This design was run with modified .lib files in place of the original ASAP7 PDK's. Gate delays, capacitances and power were changed (see the excerpt below), so these are not the results of the original ASAP7. The PDK's .lef, .gds and wire RC files are unchanged.

**src/rtl/fwd_hazard_unit.sv**
```systemverilog
// fwd_hazard_unit
//
// Forwarding and load-use hazard controller that sits beside the decode stage.
// It keeps a shift-register record of in-flight producers: entry 0 is the EX
// stage and entry DEPTH-1 is the oldest stage. For each source operand and each
// byte lane it picks the youngest producer that writes that lane. It stalls
// decode when that producer is a load whose data is not yet available.
//
// Ports:
//   clk, rst_n       clock, asynchronous active-low reset
//   id_valid         decode holds a real instruction
//   id_rs, id_rt     source register indices (operand A / operand B)
//   id_rd, id_we     destination index and write enable
//   id_be            byte lanes written by the decode instruction
//   id_load          decode instruction is a load
//   flush            squash all in-flight entries and the decode instruction
//   stall            hold IF/ID (combinational)
//   rs_sel, rt_sel   per-lane mux selects, lane k at [k*SELW +: SELW];
//                    0 = register file, i+1 = scoreboard entry i
//   ex_valid         entry 0 holds a real instruction
//   stall_cnt        saturating count of stall cycles
module fwd_hazard_unit #(
  parameter int RBITS    = 5,
  parameter int LANES    = 4,
  parameter int DEPTH    = 3,
  parameter int LOAD_LAT = 1,
  localparam int SELW    = $clog2(DEPTH + 1)
) (
  input  logic                  clk,
  input  logic                  rst_n,
  input  logic                  id_valid,
  input  logic [RBITS-1:0]      id_rs,
  input  logic [RBITS-1:0]      id_rt,
  input  logic [RBITS-1:0]      id_rd,
  input  logic                  id_we,
  input  logic [LANES-1:0]      id_be,
  input  logic                  id_load,
  input  logic                  flush,
  output logic                  stall,
  output logic [LANES*SELW-1:0] rs_sel,
  output logic [LANES*SELW-1:0] rt_sel,
  output logic                  ex_valid,
  output logic [15:0]           stall_cnt
);

  // Scoreboard entries, index 0 = youngest (EX), DEPTH-1 = oldest.
  logic [DEPTH-1:0] ent_v;
  logic [DEPTH-1:0] ent_we;
  logic [DEPTH-1:0] ent_ld;
  logic [RBITS-1:0] ent_rd [DEPTH];
  logic [LANES-1:0] ent_be [DEPTH];

  logic [DEPTH-1:0] is_prod;
  logic [LANES-1:0] rs_blk;
  logic [LANES-1:0] rt_blk;
  logic             rs_hit;
  logic             rt_hit;

  // An entry only counts as a producer when it really writes a non-zero
  // register. Because rd != 0 is required here, a source of r0 can never
  // match and always falls back to the register file.
  always_comb begin
    is_prod = '0;
    for (int i = 0; i < DEPTH; i++) begin
      is_prod[i] = ent_v[i] && ent_we[i] && (ent_rd[i] != '0);
    end
  end

  // Per-lane youngest-match search. The hit flags stop the scan at the first
  // matching entry. When that entry is a load that is still too young, the
  // lane is blocked and older entries must not be used: their data is stale.
  always_comb begin
    rs_sel = '0;
    rt_sel = '0;
    rs_blk = '0;
    rt_blk = '0;
    rs_hit = 1'b0;
    rt_hit = 1'b0;
    for (int k = 0; k < LANES; k++) begin
      rs_hit = 1'b0;
      rt_hit = 1'b0;
      for (int i = 0; i < DEPTH; i++) begin
        if (!rs_hit && is_prod[i] && (ent_rd[i] == id_rs) && ent_be[i][k]) begin
          rs_hit = 1'b1;
          if (ent_ld[i] && (i < LOAD_LAT)) begin
            rs_blk[k] = 1'b1;
          end else begin
            rs_sel[k*SELW +: SELW] = SELW'(i + 1);
          end
        end
        if (!rt_hit && is_prod[i] && (ent_rd[i] == id_rt) && ent_be[i][k]) begin
          rt_hit = 1'b1;
          if (ent_ld[i] && (i < LOAD_LAT)) begin
            rt_blk[k] = 1'b1;
          end else begin
            rt_sel[k*SELW +: SELW] = SELW'(i + 1);
          end
        end
      end
    end
  end

  assign stall    = id_valid && !flush && ((|rs_blk) || (|rt_blk));
  assign ex_valid = ent_v[0];

  // Each cycle the entries age by one stage. A stall inserts a bubble behind
  // the load, so the load simply walks towards LOAD_LAT and the stall
  // releases on its own without any extra state.
  always_ff @(posedge clk or negedge rst_n) begin
    if (!rst_n) begin
      ent_v  <= '0;
      ent_we <= '0;
      ent_ld <= '0;
      for (int i = 0; i < DEPTH; i++) begin
        ent_rd[i] <= '0;
        ent_be[i] <= '0;
      end
    end else if (flush) begin
      ent_v  <= '0;
      ent_we <= '0;
      ent_ld <= '0;
      for (int i = 0; i < DEPTH; i++) begin
        ent_rd[i] <= '0;
        ent_be[i] <= '0;
      end
    end else begin
      for (int i = DEPTH - 1; i > 0; i--) begin
        ent_v[i]  <= ent_v[i-1];
        ent_we[i] <= ent_we[i-1];
        ent_ld[i] <= ent_ld[i-1];
        ent_rd[i] <= ent_rd[i-1];
        ent_be[i] <= ent_be[i-1];
      end
      if (stall) begin
        ent_v[0]  <= 1'b0;
        ent_we[0] <= 1'b0;
        ent_ld[0] <= 1'b0;
        ent_rd[0] <= '0;
        ent_be[0] <= '0;
      end else begin
        ent_v[0]  <= id_valid;
        ent_we[0] <= id_we;
        ent_ld[0] <= id_load;
        ent_rd[0] <= id_rd;
        ent_be[0] <= id_be;
      end
    end
  end

  // Flush does not clear the counter; only reset does.
  always_ff @(posedge clk or negedge rst_n) begin
    if (!rst_n) begin
      stall_cnt <= '0;
    end else if (stall && (stall_cnt != 16'hFFFF)) begin
      stall_cnt <= stall_cnt + 16'd1;
    end
  end

endmodule

```
**config.mk**
```make
export PLATFORM = asap7
export DESIGN_NAME = fwd_hazard_unit
export DESIGN_NICKNAME = d
export VERILOG_FILES = /design/src/rtl/fwd_hazard_unit.sv
export SDC_FILE = /design/constraint.sdc
export NUM_CORES = 1
export LEC_CHECK = 0
export BC_NLDM_LIB_FILES = /design/modified/asap7sc7p5t_AO_RVT_FF_nldm_211120.lib /design/modified/asap7sc7p5t_INVBUF_RVT_FF_nldm_220122.lib /design/modified/asap7sc7p5t_OA_RVT_FF_nldm_211120.lib /design/modified/asap7sc7p5t_SIMPLE_RVT_FF_nldm_211120.lib /design/modified/asap7sc7p5t_SEQ_RVT_FF_nldm_220123.lib
export BUFFER_PORTS_ARGS = -buffer_cell BUFx2_ASAP7_75t_R
export CAP_MARGIN = 0
export CELL_PAD_IN_SITES_DETAIL_PLACEMENT = 1
export CELL_PAD_IN_SITES_GLOBAL_PLACEMENT = 2
export CORE_UTILIZATION = 39
export CORNER = BC
export CTS_CLUSTER_SIZE = 24
export DETAILED_ROUTE_END_ITERATION = 7
export PLACE_DENSITY = 0.81
export SLEW_MARGIN = 15
export SYNTH_ARGS = -nofsm -noshare
export SYNTH_HDL_FRONTEND = slang
export SYNTH_SLANG_ARGS = --single-unit
```
**constraint.sdc**
```tcl
# times in ps, capacitances in fF
create_clock -name clk -period 230 [get_ports clk]
set_clock_uncertainty 20 [all_clocks]
set_input_delay 34.5 -clock clk [delete_from_list [all_inputs] [get_ports clk]]
set_output_delay 34.5 -clock clk [all_outputs]
set_load 2 [all_outputs]
```
**asap7_excerpts/config.mk**
```make
# From asap7/config.mk (excerpt)
# The design's config.mk overrides what is set with ?=.
export DONT_USE_CELLS          = *x1p*_ASAP7* *xp*_ASAP7*
export DONT_USE_CELLS          += SDF* ICG*
export IO_PLACER_H             ?= M4
export IO_PLACER_V             ?= M5
export PLACE_DENSITY ?= 0.60
export MIN_ROUTING_LAYER       ?= M2
export MIN_CLK_ROUTING_LAYER   ?= M4
export MAX_ROUTING_LAYER       ?= M7
```
**asap7_excerpts/tech.lef**
```lef
# From asap7/lef/asap7_tech_1x_201209.lef (excerpt)
LAYER M1
  TYPE ROUTING ;
  DIRECTION VERTICAL ;
  PITCH 0.036 ;
  WIDTH 0.018 ;
END M1
LAYER M2
  TYPE ROUTING ;
  DIRECTION HORIZONTAL ;
  WIDTH 0.018 ;
  PITCH 0.045 0.036 ;
END M2
LAYER M3
  TYPE ROUTING ;
  DIRECTION VERTICAL ;
  PITCH 0.036 ;
  WIDTH 0.018 ;
END M3
LAYER M4
  TYPE ROUTING ;
  DIRECTION HORIZONTAL ;
  PITCH 0.048 ;
  WIDTH 0.024 ;
END M4
LAYER M5
  TYPE ROUTING ;
  DIRECTION VERTICAL ;
  PITCH 0.048 ;
  WIDTH 0.024 ;
END M5
LAYER M6
  TYPE ROUTING ;
  DIRECTION HORIZONTAL ;
  PITCH 0.064 ;
  WIDTH 0.032 ;
END M6
LAYER M7
  TYPE ROUTING ;
  DIRECTION VERTICAL ;
  PITCH 0.064 ;
  WIDTH 0.032 ;
  TYPE ROUTING ;
  DIRECTION VERTICAL ;
END M7
# From asap7/lef/asap7sc7p5t_28_R_1x_220121a.lef (excerpt)
SITE asap7sc7p5t
  CLASS CORE ;
  SIZE 0.054 BY 0.270 ;
END asap7sc7p5t
```
**asap7_excerpts/setRC.tcl**
```tcl
# From asap7/setRC.tcl (excerpt)
# kohm/um and fF/um, for estimates until the routed wires are extracted.
set_layer_rc -layer M2 -resistance 4.62311E-02 -capacitance 1.84542E-01
set_layer_rc -layer M3 -resistance 3.63251E-02 -capacitance 1.53955E-01
set_layer_rc -layer M4 -resistance 2.03083E-02 -capacitance 1.89434E-01
set_layer_rc -layer M5 -resistance 1.93005E-02 -capacitance 1.71593E-01
set_layer_rc -layer M6 -resistance 1.18619E-02 -capacitance 1.76146E-01
set_layer_rc -layer M7 -resistance 1.25311E-02 -capacitance 1.47030E-01
set_wire_rc -signal -resistance 3.23151E-02 -capacitance 1.73323E-01
set_wire_rc -clock -resistance 5.13971E-02 -capacitance 1.44549E-01
```
**asap7_excerpts/modified/cells.lib**
```liberty
/* modified .lib: these are not the original PDK's values */
/* An excerpt, not the whole library; the values are the modified ones that the flow read. It holds,
   for a selection of cell families, the type with the most instances after synthesis of the first
   run. Some cells of the worst setup path after layout of the first run are included. Some of that
   path's arcs have their delay table, with only the index points near the path's slews and loads.
   Of an arc's conditions, only those that set its delay on the path are kept. Further tables are
   examples, with their first few index points only. Units and nominal conditions, the same in each
   file, are given once. Everything else is left out. */
/* /design/modified/asap7sc7p5t_AO_RVT_FF_nldm_211120.lib (modified) */
library (asap7sc7p5t_AO_RVT_FF_nldm_211120) {
  delay_model : table_lookup;
  capacitive_load_unit (1,ff);
  leakage_power_unit : "1pW";
  time_unit : "1ps";
  voltage_unit : "1V";
  nom_voltage : 0.77;
  lu_table_template (delay_template_7x7_x1) {
    variable_1 : input_net_transition;
    variable_2 : total_output_net_capacitance;
  }
  cell (AO21x1_ASAP7_75t_R) {
    area : 0.08748;
    leakage_power () {
      value : 107.44;
    }
    pin (Y) {
      direction : output;
      function : "(A1 * A2) + (B)";
      timing () {
        related_pin : "B";
        timing_sense : positive_unate;
        timing_type : combinational;
        when : "(!A1 * A2)";
        cell_fall (delay_template_7x7_x1) {
          index_1 ("5, 10");
          index_2 ("0.72, 1.44");
          values ( \
            "15.7352, 18.0273", \
            "16.9057, 19.1997" \
          );
        }
      }
    }
    pin (A1) {
      direction : input;
      capacitance : 0.79361;
      rise_capacitance : 0.79361;
      fall_capacitance : 0.782844;
    }
    pin (A2) {
      direction : input;
      capacitance : 0.811741;
      rise_capacitance : 0.811741;
      fall_capacitance : 0.811521;
    }
    pin (B) {
      direction : input;
      capacitance : 0.812113;
      rise_capacitance : 0.802327;
      fall_capacitance : 0.812113;
    }
  }
}
/* /design/modified/asap7sc7p5t_INVBUF_RVT_FF_nldm_220122.lib (modified) */
library (asap7sc7p5t_INVBUF_RVT_FF_nldm_211120) {
  lu_table_template (delay_template_7x7_x1) {
    variable_1 : input_net_transition;
    variable_2 : total_output_net_capacitance;
  }
  cell (BUFx2_ASAP7_75t_R) {
    area : 0.0729;
    leakage_power () {
      value : 112.202;
    }
    pin (Y) {
      direction : output;
      function : "A";
    }
    pin (A) {
      direction : input;
      capacitance : 0.530879;
      rise_capacitance : 0.530879;
      fall_capacitance : 0.53057;
    }
  }
  cell (BUFx3_ASAP7_75t_R) {
    area : 0.08748;
    pin (Y) {
      direction : output;
      function : "A";
      timing () {
        related_pin : "A";
        timing_sense : positive_unate;
        timing_type : combinational;
        cell_rise (delay_template_7x7_x1) {
          index_1 ("20, 40, 80");
          index_2 ("1.44, 2.88, 5.76");
          values ( \
            "12.9769, 14.3459, 16.7234", \
            "15.9055, 17.3254, 19.7296", \
            "19.6882, 21.2035, 23.6725" \
          );
        }
      }
    }
    pin (A) {
      direction : input;
      capacitance : 0.638032;
      rise_capacitance : 0.637897;
      fall_capacitance : 0.638032;
    }
  }
  cell (INVx1_ASAP7_75t_R) {
    area : 0.04374;
    leakage_power () {
      value : 53.1644;
    }
    pin (Y) {
      direction : output;
      function : "!A";
      timing () {
        related_pin : "A";
        timing_sense : negative_unate;
        timing_type : combinational;
        cell_rise (delay_template_7x7_x1) {
          index_1 ("5, 10, 20");
          index_2 ("0.72, 1.44, 2.88");
          values ( \
            "3.4492, 4.76071, 7.32886", \
            "4.43076, 5.87751, 8.43409", \
            "5.81985, 7.74158, 10.7698" \
          );
        }
      }
    }
    pin (A) {
      direction : input;
      capacitance : 0.881994;
      rise_capacitance : 0.881945;
      fall_capacitance : 0.881994;
    }
  }
}
/* /design/modified/asap7sc7p5t_OA_RVT_FF_nldm_211120.lib (modified) */
library (asap7sc7p5t_OA_RVT_FF_nldm_211120) {
  lu_table_template (delay_template_7x7_x1) {
    variable_1 : input_net_transition;
    variable_2 : total_output_net_capacitance;
  }
  cell (OAI22x1_ASAP7_75t_R) {
    area : 0.1458;
    leakage_power () {
      value : 154.901;
    }
    pin (Y) {
      direction : output;
      function : "(!A1 * !A2) + (!B1 * !B2)";
      timing () {
        related_pin : "A1";
        timing_sense : negative_unate;
        timing_type : combinational;
        cell_rise (delay_template_7x7_x1) {
          index_1 ("5, 10");
          index_2 ("0.72, 1.44");
          values ( \
            "4.52296, 5.73152", \
            "5.1909, 6.39591" \
          );
        }
      }
    }
    pin (A1) {
      direction : input;
      capacitance : 1.2695;
      rise_capacitance : 1.25217;
      fall_capacitance : 1.2695;
    }
    pin (A2) {
      direction : input;
      capacitance : 1.4153;
      rise_capacitance : 1.4153;
      fall_capacitance : 1.41428;
    }
    pin (B1) {
      direction : input;
      capacitance : 1.17065;
      rise_capacitance : 1.16919;
      fall_capacitance : 1.17065;
    }
    pin (B2) {
      direction : input;
      capacitance : 1.32422;
      rise_capacitance : 1.32422;
      fall_capacitance : 1.30678;
    }
  }
}
/* /design/modified/asap7sc7p5t_SIMPLE_RVT_FF_nldm_211120.lib (modified) */
library (asap7sc7p5t_SIMPLE_RVT_FF_nldm_250407) {
  lu_table_template (delay_template_7x7) {
    variable_1 : input_net_transition;
    variable_2 : total_output_net_capacitance;
  }
  power_lut_template (power_template_7x7) {
    variable_1 : input_transition_time;
    variable_2 : total_output_net_capacitance;
  }
  cell (AND2x2_ASAP7_75t_R) {
    area : 0.08748;
    cell_leakage_power : 162.673;
    leakage_power () {
      value : 162.673;
    }
    pin (Y) {
      direction : output;
      function : "(A * B)";
    }
    pin (A) {
      direction : input;
      capacitance : 0.542906;
      rise_capacitance : 0.542906;
      fall_capacitance : 0.532067;
    }
    pin (B) {
      direction : input;
      capacitance : 0.553931;
      rise_capacitance : 0.553093;
      fall_capacitance : 0.553931;
    }
  }
  cell (AND5x1_ASAP7_75t_R) {
    area : 0.11664;
    pin (Y) {
      direction : output;
      function : "(A * B * C * D * E)";
      timing () {
        related_pin : "E";
        timing_sense : positive_unate;
        timing_type : combinational;
        cell_fall (delay_template_7x7) {
          index_1 ("5, 10, 20");
          index_2 ("5.76, 11.52");
          values ( \
            "17.6745, 25.8989", \
            "18.7129, 26.9461", \
            "20.7885, 29.0136" \
          );
        }
      }
    }
    pin (A) {
      direction : input;
      capacitance : 0.54315;
      rise_capacitance : 0.541357;
      fall_capacitance : 0.54315;
    }
    pin (B) {
      direction : input;
      capacitance : 0.500197;
      rise_capacitance : 0.500197;
      fall_capacitance : 0.490472;
    }
    pin (C) {
      direction : input;
      capacitance : 0.498841;
      rise_capacitance : 0.498841;
      fall_capacitance : 0.488248;
    }
    pin (D) {
      direction : input;
      capacitance : 0.498532;
      rise_capacitance : 0.498532;
      fall_capacitance : 0.487358;
    }
    pin (E) {
      direction : input;
      capacitance : 0.537989;
      rise_capacitance : 0.537989;
      fall_capacitance : 0.525981;
    }
  }
  cell (NAND2x1_ASAP7_75t_R) {
    area : 0.08748;
    cell_leakage_power : 62.7996;
    leakage_power () {
      value : 62.7996;
    }
    pin (Y) {
      direction : output;
      function : "(!A) + (!B)";
      timing () {
        related_pin : "A";
        timing_sense : negative_unate;
        timing_type : combinational;
        cell_rise (delay_template_7x7) {
          index_1 ("5, 10");
          index_2 ("0.72, 1.44");
          values ( \
            "8.22024, 10.3426", \
            "9.95762, 12.0927" \
          );
        }
      }
    }
    pin (A) {
      direction : input;
      capacitance : 1.1653;
      rise_capacitance : 1.1653;
      fall_capacitance : 1.12893;
    }
    pin (B) {
      direction : input;
      capacitance : 1.16699;
      rise_capacitance : 1.16526;
      fall_capacitance : 1.16699;
    }
  }
  cell (NOR2x1_ASAP7_75t_R) {
    area : 0.08748;
    cell_leakage_power : 44.9554;
    leakage_power () {
      value : 44.9554;
    }
    pin (Y) {
      direction : output;
      function : "(!A * !B)";
      timing () {
        related_pin : "A";
        timing_sense : negative_unate;
        timing_type : combinational;
        cell_rise (delay_template_7x7) {
          index_1 ("5, 10, 20");
          index_2 ("0.72, 1.44");
          values ( \
            "5.69748, 7.28375", \
            "6.72087, 8.35777", \
            "8.03932, 9.99096" \
          );
        }
      }
      internal_power () {
        related_pin : "B";
        rise_power (power_template_7x7) {
          index_1 ("5, 10");
          index_2 ("0.72, 1.44, 2.88");
          values ( \
            "0.763438, 0.781081, 0.795271", \
            "0.743822, 0.758453, 0.777735" \
          );
        }
      }
    }
    pin (A) {
      direction : input;
      capacitance : 1.19838;
      rise_capacitance : 1.15803;
      fall_capacitance : 1.19838;
    }
    pin (B) {
      direction : input;
      capacitance : 1.21461;
      rise_capacitance : 1.21461;
      fall_capacitance : 1.21245;
    }
  }
  cell (OR3x1_ASAP7_75t_R) {
    area : 0.08748;
    cell_leakage_power : 95.3768;
    leakage_power () {
      value : 95.3768;
    }
    pin (Y) {
      direction : output;
      function : "(A) + (B) + (C)";
      timing () {
        related_pin : "C";
        timing_sense : positive_unate;
        timing_type : combinational;
        cell_fall (delay_template_7x7) {
          index_1 ("20, 40");
          index_2 ("0.72, 1.44");
          values ( \
            "21.4418, 23.8939", \
            "23.8908, 26.4239" \
          );
        }
      }
    }
    pin (A) {
      direction : input;
      capacitance : 0.869414;
      rise_capacitance : 0.869414;
      fall_capacitance : 0.867781;
    }
    pin (B) {
      direction : input;
      capacitance : 0.815539;
      rise_capacitance : 0.799942;
      fall_capacitance : 0.815539;
    }
    pin (C) {
      direction : input;
      capacitance : 0.859536;
      rise_capacitance : 0.842107;
      fall_capacitance : 0.859536;
    }
  }
  cell (OR5x1_ASAP7_75t_R) {
    area : 0.11664;
    pin (Y) {
      direction : output;
      function : "(A) + (B) + (C) + (D) + (E)";
      timing () {
        related_pin : "A";
        timing_sense : positive_unate;
        timing_type : combinational;
        cell_fall (delay_template_7x7) {
          index_1 ("5, 10, 20");
          index_2 ("2.88, 5.76");
          values ( \
            "31.8305, 39.9916", \
            "32.7866, 40.9514", \
            "35.1847, 43.3456" \
          );
        }
      }
    }
    pin (A) {
      direction : input;
      capacitance : 0.754562;
      rise_capacitance : 0.754562;
      fall_capacitance : 0.75203;
    }
    pin (B) {
      direction : input;
      capacitance : 0.694896;
      rise_capacitance : 0.679742;
      fall_capacitance : 0.694896;
    }
    pin (C) {
      direction : input;
      capacitance : 0.69223;
      rise_capacitance : 0.676341;
      fall_capacitance : 0.69223;
    }
    pin (D) {
      direction : input;
      capacitance : 0.69277;
      rise_capacitance : 0.675647;
      fall_capacitance : 0.69277;
    }
    pin (E) {
      direction : input;
      capacitance : 0.746993;
      rise_capacitance : 0.728779;
      fall_capacitance : 0.746993;
    }
  }
  cell (TIEHIx1_ASAP7_75t_R) {
    area : 0.04374;
    cell_leakage_power : 1.15025;
    leakage_power () {
      value : 1.15025;
    }
    pin (H) {
      direction : output;
      function : "1";
    }
  }
  cell (XNOR2x2_ASAP7_75t_R) {
    area : 0.16038;
    cell_leakage_power : 214.567;
    leakage_power () {
      value : 214.567;
    }
    pin (Y) {
      direction : output;
      function : "(A * B) + (!A * !B)";
      timing () {
        related_pin : "B";
        timing_sense : negative_unate;
        timing_type : combinational;
        when : "!A";
        cell_fall (delay_template_7x7) {
          index_1 ("5, 10");
          index_2 ("1.44, 2.88");
          values ( \
            "14.9816, 16.5644", \
            "15.7137, 17.2933" \
          );
        }
      }
      internal_power () {
        related_pin : "B";
        rise_power (power_template_7x7) {
          index_1 ("5, 10, 20");
          index_2 ("1.44, 2.88");
          values ( \
            "1.46064, 1.48369", \
            "1.44668, 1.46835", \
            "1.43822, 1.46033" \
          );
        }
      }
    }
    pin (A) {
      direction : input;
      capacitance : 1.16882;
      rise_capacitance : 1.1619;
      fall_capacitance : 1.16882;
    }
    pin (B) {
      direction : input;
      capacitance : 1.09549;
      rise_capacitance : 1.09549;
      fall_capacitance : 0.991674;
    }
  }
}
/* /design/modified/asap7sc7p5t_SEQ_RVT_FF_nldm_220123.lib (modified) */
library (asap7sc7p5t_SEQ_RVT_FF_nldm_220123) {
  lu_table_template (delay_template_7x7) {
    variable_1 : input_net_transition;
    variable_2 : total_output_net_capacitance;
  }
  power_lut_template (passive_power_template_7x1) {
    variable_1 : input_transition_time;
  }
  cell (DFFASRHQNx1_ASAP7_75t_R) {
    area : 0.37908;
    leakage_power () {
      value : 234.525;
    }
    pin (QN) {
      direction : output;
      function : "IQN";
      timing () {
        related_pin : "CLK";
        timing_sense : non_unate;
        timing_type : rising_edge;
        cell_rise (delay_template_7x7) {
          index_1 ("10, 20");
          index_2 ("2.88, 5.76");
          values ( \
            "39.2234, 47.1577", \
            "41.4437, 49.3805" \
          );
        }
      }
    }
    pin (CLK) {
      direction : input;
      capacitance : 0.558499;
      rise_capacitance : 0.558499;
      fall_capacitance : 0.558283;
      internal_power () {
        when : "(!D * !RESETN * !SETN * !QN)";
        rise_power (passive_power_template_7x1) {
          index_1 ("5, 10");
          values ( \
            "0.592065, 0.583498" \
          );
        }
      }
    }
    pin (D) {
      direction : input;
      capacitance : 0.692006;
      rise_capacitance : 0.692006;
      fall_capacitance : 0.688767;
    }
    pin (RESETN) {
      direction : input;
      capacitance : 0.891229;
      rise_capacitance : 0.891229;
      fall_capacitance : 0.888336;
    }
    pin (SETN) {
      direction : input;
      capacitance : 1.29255;
      rise_capacitance : 1.28994;
      fall_capacitance : 1.29255;
    }
    ff (IQN,IQNN) {
      clear : "!SETN";
      clocked_on : "CLK";
      next_state : "!D";
      preset : "!RESETN";
    }
  }
}
```
The following results are with the modified .lib, not the original.
# Word level (Yosys, flattened, before mapping)
# Cells that the tools add are included.
# totals
out_inout_bits	34
word_cells	168
inputBits	25
regBits	50
# op_classes
mux	60
add_sub_neg	1
n_reduce_logical	90
eq_ne	7
# op_table
cell	n
$logic_and A1 B1 Y1	67
$mux W2	19
$mux W1	35
$eq A5 B5 Y1	6
$logic_not A1 Y1	17
$add A16 B1 Y16 const B	1
$ne A16 B16 Y1 const B	1
$mux W15	1
$reduce_bool A5 Y1	3
$mux W12	1
$reduce_or A4 Y1	2
$mux W3	2
$mux W5	1
$mux W4	1
$logic_or A1 B1 Y1	1

# Logic depth before layout (Yosys ltp)
# Gate-level depths: netlist of the first run.
# depth
word_depth	15
depth_mapped	8
mapped_depth_nobuf	5

# Worst setup path before layout of the first run
# OpenSTA, ideal clock, no wires.
# synth_timing
path_type	flip-flop to flip-flop
startpoint	register stall_cnt[0]
endpoint	register stall_cnt[7]
setup_time_ps	12.1
slack_ps	12.9
n_path_buf	1
path_stages_with_launch	7
synth_period_minus_slack_ps	217.1
arrival_ps	185.0
required_time_ps	197.9
path_cell_list	DFFASRHQNx1 OR4x2 OR5x1 NOR3x1 BUFx4f OR4x1 XNOR2x1
# synth_via
elab_chain_cells	2
elab_cells_between_ends	3
cone_classes	1 x add/sub; 1 x eq/ne; 1 x reduce/logical
# synth_rtl
item	line	source
start, declared	43	output logic [15:0] stall_cnt
start signal, assigned	155	stall_cnt <= stall_cnt + 16'd1;
branches (longest 2 deep; another with $add A16 B1 Y16)	n/a	
# Several ways; the timed one is not identified.
# A chain may end at the register's enable or synchronous reset.

# Final worst setup path of the first run
# layout_timing
startpoint	register ent_rd[7] (netlist name)
endpoint	output rs_sel[4]
# layout_via
elab_chain_cells	11
elab_cells_between_ends	13
cone_classes	1 x eq/ne; 3 x mux; 9 x reduce/logical
# layout_rtl
item	line	source
start, declared	50	logic [RBITS-1:0] ent_rd [DEPTH];
start signal, assigned by index	131	ent_rd[i] <= ent_rd[i-1];
$reduce_bool A5 Y1	65	is_prod[i] = ent_v[i] && ent_we[i] && (ent_rd[i] != '0);
$logic_and A1 B1 Y1	65	
$logic_and A1 B1 Y1	83	if (!rs_hit && is_prod[i] && (ent_rd[i] == id_rs) && ent_be[i][k]) begin
$logic_and A1 B1 Y1 (*) (2 in series)	83	
$mux W1	83	
$logic_not A1 Y1	83	
$logic_and A1 B1 Y1 (3 in series)	83	
$mux W2 (*)	83	
end, declared	40	output logic [LANES*SELW-1:0] rs_sel,
# Mark *: on every way between the ends. The rest lies on a longest branch, timed or not.

# Cells and area after synthesis of the first run, for the excerpt's cell types
# synth_cells_by_type
cell_type	n	area_um2
DFFASRHQNx1	50	18.954
XNOR2x2	37	5.934
NOR2x1	37	3.237
OR3x1	31	2.712
INVx1	22	0.962
AND2x2	12	1.050
OR5x1	11	1.283
BUFx2	11	0.802
AO21x1	6	0.525
OAI22x1	5	0.729
NAND2x1	5	0.437
AND5x1	4	0.467
BUFx3	1	0.087
TIEHIx1	1	0.044
other types (15)	59	7.217
total	292	44.440

# Worst setup path after layout of the first run, arc by arc
# With extracted wires. A load is pins plus wire; the timer also models wire resistance, so a delay can differ from the table's value at that load.
# layout_launch
path_type	flip-flop to output port
launch_clk_at_ps	35.2
# layout_path_arcs
cell_type	arc	edges	input_wire_delay_ps	input_slew_ps	load_cap_fF	cell_delay_ps
DFFASRHQNx1	CLK -> QN	rise -> rise	0.0	18.4	4.10	44.1
BUFx3	A -> Y	rise -> rise	0.8	29.6	1.43	14.3
XNOR2x2	B -> Y	rise -> fall	0.2	5.8	0.95	14.5
OR5x1	A -> Y	fall -> fall	0.1	4.4	3.44	33.0
OR3x1	C -> Y	fall -> fall	0.5	25.4	1.42	24.5
AND5x1	E -> Y	fall -> fall	0.1	12.1	1.04	12.4
AO21x1	B -> Y	fall -> fall	0.1	5.1	0.80	16.0
BUFx3	A -> Y	fall -> fall	0.1	7.9	2.12	11.3
# layout_capture
arrival_ps	207.3
required_time_ps	175.5
slack_ps	-31.8

The following results are with the modified .lib, not the original.
==> results of run 1 <==
[state kept, by name, summed over array words and instances (netlist names)]
signal / flops
ent_v: 3
ent_we: 3
ent_rd: 15
ent_be: 12
stall_cnt: 16
ent_ld: 1
[power by group]
part	internal, mW	switching [mW]	total [mW]
logic	0.0772	0.0613	0.139
registers	0.376	0.0125	0.388
clock network	0.128	0.117	0.246
total	0.581	0.191	0.772
[area by class of cell]
type / instances / area [sq um]
fill: 801 / 52.7
tap: 78 / 2.27
timing repair buffer: 133 / 11.0
inverter: 22 / 0.962
clock inverter: 1 / 0.0729
clock buffer: 7 / 0.933
tie: 50 / 2.19
multi-input combinational: 203 / 22.9
sequential: 50 / 19.0
[layer usage]
layer / wire [um] / up-vias
M7: 0 / -
M6: 0 / 0
M5: 26 / 0
M4: 77 / 35
M3: 513 / 177
M2: 365 / 1857
M1: - / 1278
[cell usage after synthesis, drive strengths merged]
library cell  count  share of area, %
AO21              6               1.2
OR3              31               6.1
OAI22             5               1.6
NOR2             37               7.3
AND4              1              0.23
INV              22               2.2
NOR3              5               1.8
XNOR2            42                15
AND5              4               1.0
AND2             12               2.4
TIEHI             1             0.098
OA31              1              0.49
AOI21             4               1.0
OR4              16               3.7
OA21              5               1.1
NAND2             5              0.98
BUF              16               3.5
OR2              10               2.0
AO22              2              0.59
XOR2              2              0.72
DFFASRHQN        50                43
OR5              11               2.9
OA211             4               1.0
[worst max-delay path by stage]
stage	startpoint	endpoint	slack, ps	cells past startpoint
3_3_place_gp	id_rt[0]	rt_sel[4]	2	7
2_1_floorplan	stall_cnt[0]	stall_cnt[7]	13	6
5_1_grt	ent_rd[12]	rt_sel[6]	-37	8
3_5_place_dp	id_rt[0]	rt_sel[6]	-0.2	7
6_report	ent_rd[7]	rs_sel[4]	-32	7
4_1_cts	ent_rd[12]	rs_sel[0]	-31	8
[cells by family after synthesis]
kind of cell    count (synthesis)
simple gates                  132
xor+xnor                       44
buf+inv                        38
compound gates                 27
flops                          50
other cells                     1
[worst min-delay path: stages]
cell and delay (ps):
BUFx2 8, BUFx2 9, BUFx2 10, AND2x2 8
[what timing repair did]
item                                    CTS  global route
hold buffers                             25             1
endpoints found under the hold margin    62             3
resized for setup                        18             0
endpoints found under the setup margin   17            22
setup buffers                            16             4
pin swaps                                17             7
==> results.yml, run 1 <==
routing:
  wirelength_um: 982
  num_vias: 3347
  ant_nets: 0
  dr.first_iter.drc_count: 68
  dr.pass1.iters: 4
  routed_via_density: 6.15
  wl_per_cell_um: 1.81
  drt_drc_violations_left: 0
timing:
  hold-worst-slack_ps: 3.04
  final_hold_viol_count: 0
  fin_crit_sh_pct: 114
  rsz0062_at_grt: "true"
  tns_ps: -462
  timing.fmax_mhz: 3820
  finalSetupViolCount: 17
  maxSlewViolCount: 0
  fin_ws_ps: -31.8
  min_period_ps: 262
  worst_pin_slew_ps: 68.6
  slew_headroom_pct: 78.6
floorplan:
  rows: 39
  ios: 59
  die_h_um: 12.7
  start_util_pct: 39.7
  dieArea_sq_um: 161
  die_w_um: 12.7
  core_sq_um: 112
critical_path:
  end_kind: "primary output"
  crit_arrival_ps: 207
  rr_startpoint: "ent_rd[12]"
  path_cells: "BUFx3 -> XNOR2x2 -> OR5x1 -> OR3x1 -> AND5x1 -> AO21x1 -> BUFx3"
  critical_path_buf_inv_count: 2
  cpPeakStageDelay_ps: 44
  rrSetupSlack_ps: 4
  required_ps: 176
  r2r_end: "stall_cnt[1]"
  worstRegToRegCells: 7
  crit_top_cell: "BUFx3"
  critical_path.max_fanout: 4
  cp-start-kind: "flop"
  critPathSlowestCell: "DFFASRHQNx1"
  cp_top_family: "simple AND/OR/NAND/NOR gates"
  critical_path_class: "reg2out"
placed_design:
  portBuffers: 58
  gp_congestion: 0.511
  dpl_worst_slack_ps: -0.197
  place_inst: 491
  placed_area_sq_um: 54.4
  detailed_place_hpwl_um: 747
logic_synthesis:
  postSynthCellCount: 292
  seq_area_frac_synth_pct: 42.7
  yosysUniqueCellTypes: 29
  synth_fa_ha_area_share_pct: 0
  syn_area_sq_um: 44.4
  synth-seq-cells: 50
  avgSynthCellArea_sq_um: 0.152
  yosys.area_share.simple_pct: 28.4
  synth_compound_area_share_pct: 7.15
  synth_comb_area_leader: "simple AND/OR/NAND/NOR gates"
  yosys_warnings: 1
  synth_xor_area_share_pct: 16.0
pwr:
  vdd_drop_max_mv: 5.84
  leakage_nw: 45.2
  power_mw: 0.773
  pwr_density_cell_nw_per_um2: 13000
clock_network:
  cts_tree: "built"
  cts-root-buf: "BUFx4"
  cts.sink_count: 50
  clk_pin_slew_ps: 19
  cts_buffers: 5
  clockBufferDepth: 2
  clk_latency_ps: 36
  h-tree-depth: 2
global_route:
  first_global_vias: 3260
  grt.busiest_layer: "M2"
  grt_usage_pct: 7.54
  grt_use_m3_pct: 16.2
  grt_overflow_total: 0
  use_m4_pct: 2.13
  grt_first_pass_wirelength_mm: 1.59
  use_m2_pct: 16.4
  grt_max_degree: 51
cells_and_area:
  antennaDiodeCount: 0
  synthToLayoutAreaGrowth_pct: 33.5
  instances_no_fill: 544
  layout_commonest_cell: "BUFx2"
  final_cell_mix: "BUFx2 (71), BUFx3 (55), DFFASRHQNx1 (50), TIEHIx1 (50)"
  drive_gt1_share_pct: 45.9
  layout.nets: 490
  postLayoutCoreUtil_pct: 53.0
  fin_area_sq_um: 59.3
worst_hold_path:
  min_to: "ent_rd[14]"
  min-delay-start: "id_rd[4]"
  worstHoldPathCells: 4
  hp-class: "in2reg"
outcome:
  outcome: "finished, violations left"
  violations: "setup timing"
flow_run:
  cap_viol_max_count: 0
No activity file was read; power rests on OpenSTA's default activity.
==> inputs of run 2 (changes only) <==
--- a/config.mk
+++ b/config.mk
@@ -19,3 +19,4 @@
 export SYNTH_ARGS = -nofsm -noshare
 export SYNTH_HDL_FRONTEND = slang
 export SYNTH_SLANG_ARGS = --single-unit
+export TNS_END_PERCENT = 20
==> constraint.sdc (replaced) <==
# times in ps, capacitances in fF
create_clock -name clk -period 260 [get_ports clk]
set_clock_uncertainty 20 [all_clocks]
set_input_delay 39 -clock clk [delete_from_list [all_inputs] [get_ports clk]]
set_output_delay 39 -clock clk [all_outputs]
set_load 2 [all_outputs]
The following results are with the modified .lib, not the original.
==> run 2 against run 1 <==
Net effect:
- non-clock buffer count is 37 lower
- the run still ends with setup timing unresolved
- register-to-register slack improved by 31 ps
- critical path type unchanged
- global-route usage down 0.43 points
- total power fell by 14%
- clock power decreased by 13%
- sequential cell count unchanged
- highest routed layer unchanged
- critical path depth fell by 1
- design area fell by 5.9%
- sequential share of layout area up 2.0 points
- combinational power is 22% lower
- die area did not move
- largest cell class unchanged
- core utilization shrank 3.1 points
==> results.yml, run 2 (synthesis results as in run 1) <==
outcome:
  outcome: "finished, violations left"
  violations: "setup timing"
global_route:
  grt_first_pass_wirelength_mm: 1.50
  first_global_vias: 3090
  grt_max_degree: 51
  grt_usage_pct: 7.11
  grt_overflow_total: 0
timing:
  min_period_ps: 268
  rsz0062_at_grt: "true"
  fin_crit_sh_pct: 103
  worst_pin_slew_ps: 175
  finalSetupViolCount: 10
  slew_headroom_pct: 45.2
  final_hold_viol_count: 0
  maxSlewViolCount: 0
  timing.fmax_mhz: 3720
  fin_ws_ps: -8.49
  tns_ps: -68.2
pwr:
  p_clk_share_pct: 32.0
  pwr_density_cell_nw_per_um2: 12000
  leakage_nw: 38.7
  switching_share_pct: 24.4
  internal_power_mw: 0.505
  vdd_drop_max_mv: 4.49
  pwr-share-seq_pct: 51.8
  switching_power_mw: 0.163
  power_mw: 0.668
  combinationalPowerShare_pct: 16.2
placed_design:
  portBuffers: 58
  gp_congestion: 0.505
  placed_area_sq_um: 52.0
  place_inst: 466
  detailed_place_hpwl_um: 720
routing:
  wl_per_cell_um: 1.84
  ant_nets: 0
  wl_m3_um: 488
  wl_m4_um: 57
  num_vias: 3103
  drt_drc_violations_left: 0
  dr.pass1.iters: 3
  top_layer: "M5"
  dr.first_iter.drc_count: 72
  wirelength_um: 934
  wl_m2_um: 355
  routed_via_density: 6.12
cells_and_area:
  drive_gt1_share_pct: 41.5
  layout_commonest_cell: "BUFx2"
  antennaDiodeCount: 0
  postLayoutCoreUtil_pct: 49.8
  n_fill_cell: 774
  layout.nets: 453
  synthToLayoutAreaGrowth_pct: 25.6
  largest_register_ffs: 16
  top_register: "stall_cnt"
  instances_no_fill: 507
  final_cell_mix: "BUFx2 (72), DFFASRHQNx1 (50), TIEHIx1 (50)"
  top_regs: "stall_cnt (16), ent_rd (15), ent_be (12)"
  fin_area_sq_um: 55.8
floorplan:
  die_h_um: 12.7
  ios: 59
  core_sq_um: 112
  rows: 39
  die_w_um: 12.7
  dieArea_sq_um: 161
  start_util_pct: 39.7
clock_network:
  cts_buffers: 5
  clk_pin_slew_ps: 18
  cts.sink_count: 50
  clk_latency_ps: 36
  cts-root-buf: "BUFx4"
  h-tree-depth: 2
  clockBufferDepth: 2
  cts_tree: "built"
critical_path:
  rrSetupSlack_ps: 35
  critical_path.max_fanout: 5
  rr_startpoint: "stall_cnt[0]"
  critical_path_class: "reg2out"
  required_ps: 201
  r2r_end: "stall_cnt[10]"
  worstRegToRegCells: 6
  end_kind: "primary output"
  crit_arrival_ps: 209
  cp-start-kind: "flop"
flow_run:
  cap_viol_max_count: 0
worst_hold_path:
  hp-class: "in2async"
[run 2: changes by cell type in the layout (fill, tap and decap cells not counted), sizes merged]
cell  before  now
BUF      140  103
[run 2: power by group through the flow]
stage	Combinational, mW	Sequential [mW]	Clock, mW
after detailed placement	0.0954	0.356	0
after floorplan	0.0755	0.352	0
after CTS	0.108	0.346	0.218
after global routing	0.113	0.346	0.228
after global placement	0.0947	0.356	0
final	0.108	0.346	0.213
[run 2: routing by layer]
metal / vias up / GRT usage [%]
M1: 1202 / -
M2: 1755 / 15.4
M3: 112 / 15.0
M4: 34 / 2.01
M5: 0 / 2.26
M6: 0 / 0
M7: - / 0
[run 2: worst max-delay path: stages, from the launching register on]
cell         delay, ps
DFFASRHQNx1         45
XNOR2x2             17
OR5x1               42
OR2x2               26
OA21x2              11
AO22x1              18
BUFx3               12
[run 2: what timing repair did]
item                                    CTS  global route
hold buffers                             24             0
endpoints found under the setup margin   12            17
pin swaps                                 7             4
resized for setup                         8             5
setup buffers                             8             1
endpoints found under the hold margin    16             0
[run 2: layout make-up]
class                   instances  area, sq um  area share [%]
flip-flops and latches         50         19.0            34.0
clock inverters                 1       0.0729           0.131
tie cells                      50         2.19            3.92
inverters                      22        0.962            1.72
well taps                      78         2.27            4.08
multi-input cells             203         22.9            41.1
repair buffers                 96         7.46            13.4
clock buffers                   7        0.933            1.67
[run 2: worst max path at each step]
stage / from / endpoint / cells past startpoint
final: ent_rd[13] / rs_sel[0] / 6
after global routing: ent_rd[14] / rs_sel[1] / 7
after detailed placement: id_rt[3] / rt_sel[4] / 7
after global placement: id_rt[3] / rt_sel[4] / 7
after CTS: ent_rd[11] / rs_sel[0] / 6
after floorplan: id_rt[3] / rt_sel[4] / 6
[run 2: per-stage QoR]
step           setup WS [ps]  hold slack [ps]
6_report               -8.49             3.81
5_1_grt                -15.6             5.25
4_1_cts                -9.53             6.70
3_5_place_dp            19.2             10.7
3_3_place_gp            20.9             9.73
2_1_floorplan           35.9             5.14
==> inputs of run 3 (changes only) <==
--- a/config.mk
+++ b/config.mk
@@ -14,6 +14,7 @@
 export CORNER = BC
 export CTS_CLUSTER_SIZE = 24
 export DETAILED_ROUTE_END_ITERATION = 7
+export GPL_TIMING_DRIVEN = 0
 export PLACE_DENSITY = 0.81
 export SLEW_MARGIN = 15
 export SYNTH_ARGS = -nofsm -noshare
The following results are with the modified .lib, not the original.
==> run 3 against run 2 <==
Net effect:
- critical path type unchanged
- the flow still finishes with violations (setup timing)
- sequential cell count is the same
- via count up 1.4%
- first-iteration DRC count fell by 18%
- design area rose by 1.6%
- sequential share of layout area shrank 0.54 points
- die area unchanged
- clock power about the same
- cell count grew 1.2%
- global-route usage grew 0.43 points
==> results.yml, run 3 (synthesis results as in run 1) <==
timing:
  maxSlewViolCount: 0
  fin_crit_sh_pct: 103
  min_period_ps: 269
  fin_ws_ps: -9.02
  worst_pin_slew_ps: 155
  slew_headroom_pct: 51.6
  timing.fmax_mhz: 3720
  final_hold_viol_count: 0
  finalSetupViolCount: 10
  rsz0062_at_grt: "true"
  tns_ps: -58.5
cells_and_area:
  postLayoutCoreUtil_pct: 50.6
  top_register: "stall_cnt"
  largest_register_ffs: 16
  layout.nets: 460
  final_cell_mix: "BUFx2 (78), DFFASRHQNx1 (50), TIEHIx1 (50)"
  drive_gt1_share_pct: 43.0
  top_regs: "stall_cnt (16), ent_rd (15), ent_be (12)"
  synthToLayoutAreaGrowth_pct: 27.6
  fin_area_sq_um: 56.7
  layout_commonest_cell: "BUFx2"
  antennaDiodeCount: 0
routing:
  drt_drc_violations_left: 0
  wirelength_um: 973
  wl_per_cell_um: 1.90
  routed_via_density: 6.13
  dr.pass1.iters: 3
  num_vias: 3146
  dr.first_iter.drc_count: 59
  ant_nets: 0
critical_path:
  critical_path_class: "reg2out"
  rrSetupSlack_ps: 23
  worstRegToRegCells: 6
  rr_startpoint: "stall_cnt[0]"
  r2r_end: "stall_cnt[7]"
  crit_arrival_ps: 210
  critical_path.max_fanout: 10
  required_ps: 201
  cp-start-kind: "flop"
  worstSetupStartpoint: "ent_rd[10]"
  end_kind: "primary output"
clock_network:
  clk_latency_ps: 36
  clk_pin_slew_ps: 18
  cts.sink_count: 50
  clockBufferDepth: 2
  cts-root-buf: "BUFx4"
  cts_buffers: 5
  h-tree-depth: 2
  cts_tree: "built"
floorplan:
  start_util_pct: 39.7
  die_w_um: 12.7
  ios: 59
  die_h_um: 12.7
  core_sq_um: 112
  dieArea_sq_um: 161
  rows: 39
outcome:
  outcome: "finished, violations left"
  violations: "setup timing"
worst_hold_path:
  min_to: "ent_we[2]"
  hp-class: "in2reg"
  min-delay-start: "flush"
  worstHoldPathCells: 3
global_route:
  grt_max_degree: 51
  first_global_vias: 3190
  grt_usage_pct: 7.54
  grt_overflow_total: 0
  grt_first_pass_wirelength_mm: 1.55
placed_design:
  gp_congestion: 0.500
  placed_area_sq_um: 52.9
  portBuffers: 55
  detailed_place_hpwl_um: 734
  dpl_worst_slack_ps: 10.1
pwr:
  leakage_nw: 40.4
  pwr_density_cell_nw_per_um2: 11800
  vdd_drop_max_mv: 3.74
flow_run:
  cap_viol_max_count: 0
run 3: changes by cell type in the layout (fill, tap and decap cells not counted):
cell and change:
BUFx12f +1, BUFx2 +6, BUFx3 -3, BUFx4 -1, BUFx4f +1, BUFx6f +3, INVx3 -1, NOR2x1 -1
NOR2x2 +1, OR5x1 -2, OR5x2 +2
run 3: worst max path at each step:
stage | end | slack, ps
after global routing | rt_sel[6] | -17
final | stall | -9
after global placement | stall | 9
after floorplan | rt_sel[4] | 36
after detailed placement | stall | 10
after CTS | stall | -12
run 3: worst max-delay path, stage by stage, from the launching register on:
cell	delay, ps
DFFASRHQNx1	46
XNOR2x2	17
OR5x2	43
AO21x1	22
BUFx6f	12
BUFx12f	11
NOR2x2	6
BUFx6f	10
run 3: routing by layer:
layer	wire length (um)	up-vias	GRT usage, %
M7	0	-	0
M6	0	0	0
M5	38	0	2.53
M4	59	38	2.13
M3	509	147	16.5
M2	366	1744	15.5
M1	-	1217	-
run 3: cell type report:
cell class	count	area (sq um)
plain buffers	16	1.57
clock buffers	7	0.977
fillers	763	55.3
inverters	22	0.962
multi-input cells	203	23.0
flip-flops and latches	50	19.0
well taps	78	2.27
tie cells	50	2.19
repair buffers	87	6.74
run 3: power breakdown:
part           leakage, nW  internal, mW  switching, mW
registers             6.43         0.333         0.0111
logic                 32.9        0.0603         0.0527
clock network         1.08         0.115         0.0986
run 3: per-stage QoR:
step / power (mW) / std cells / hold slack [ps]
final: 0.671 / 513 / 3.22
after global routing: 0.688 / 513 / 1.89
after CTS: 0.673 / 512 / 2.52
after detailed placement: 0.454 / 474 / 10.2
after global placement: 0.453 / 474 / 9.82
after floorplan: 0.427 / 341 / 5.14
run 3: what timing repair did:
action                                 4_1_cts  5_1_grt
setup buffers                                7        1
setup endpoints to repair                   14       16
hold buffers                                24        0
endpoints found under the hold margin       14        0
pin swaps                                   10        4
gates resized for setup                     11        8
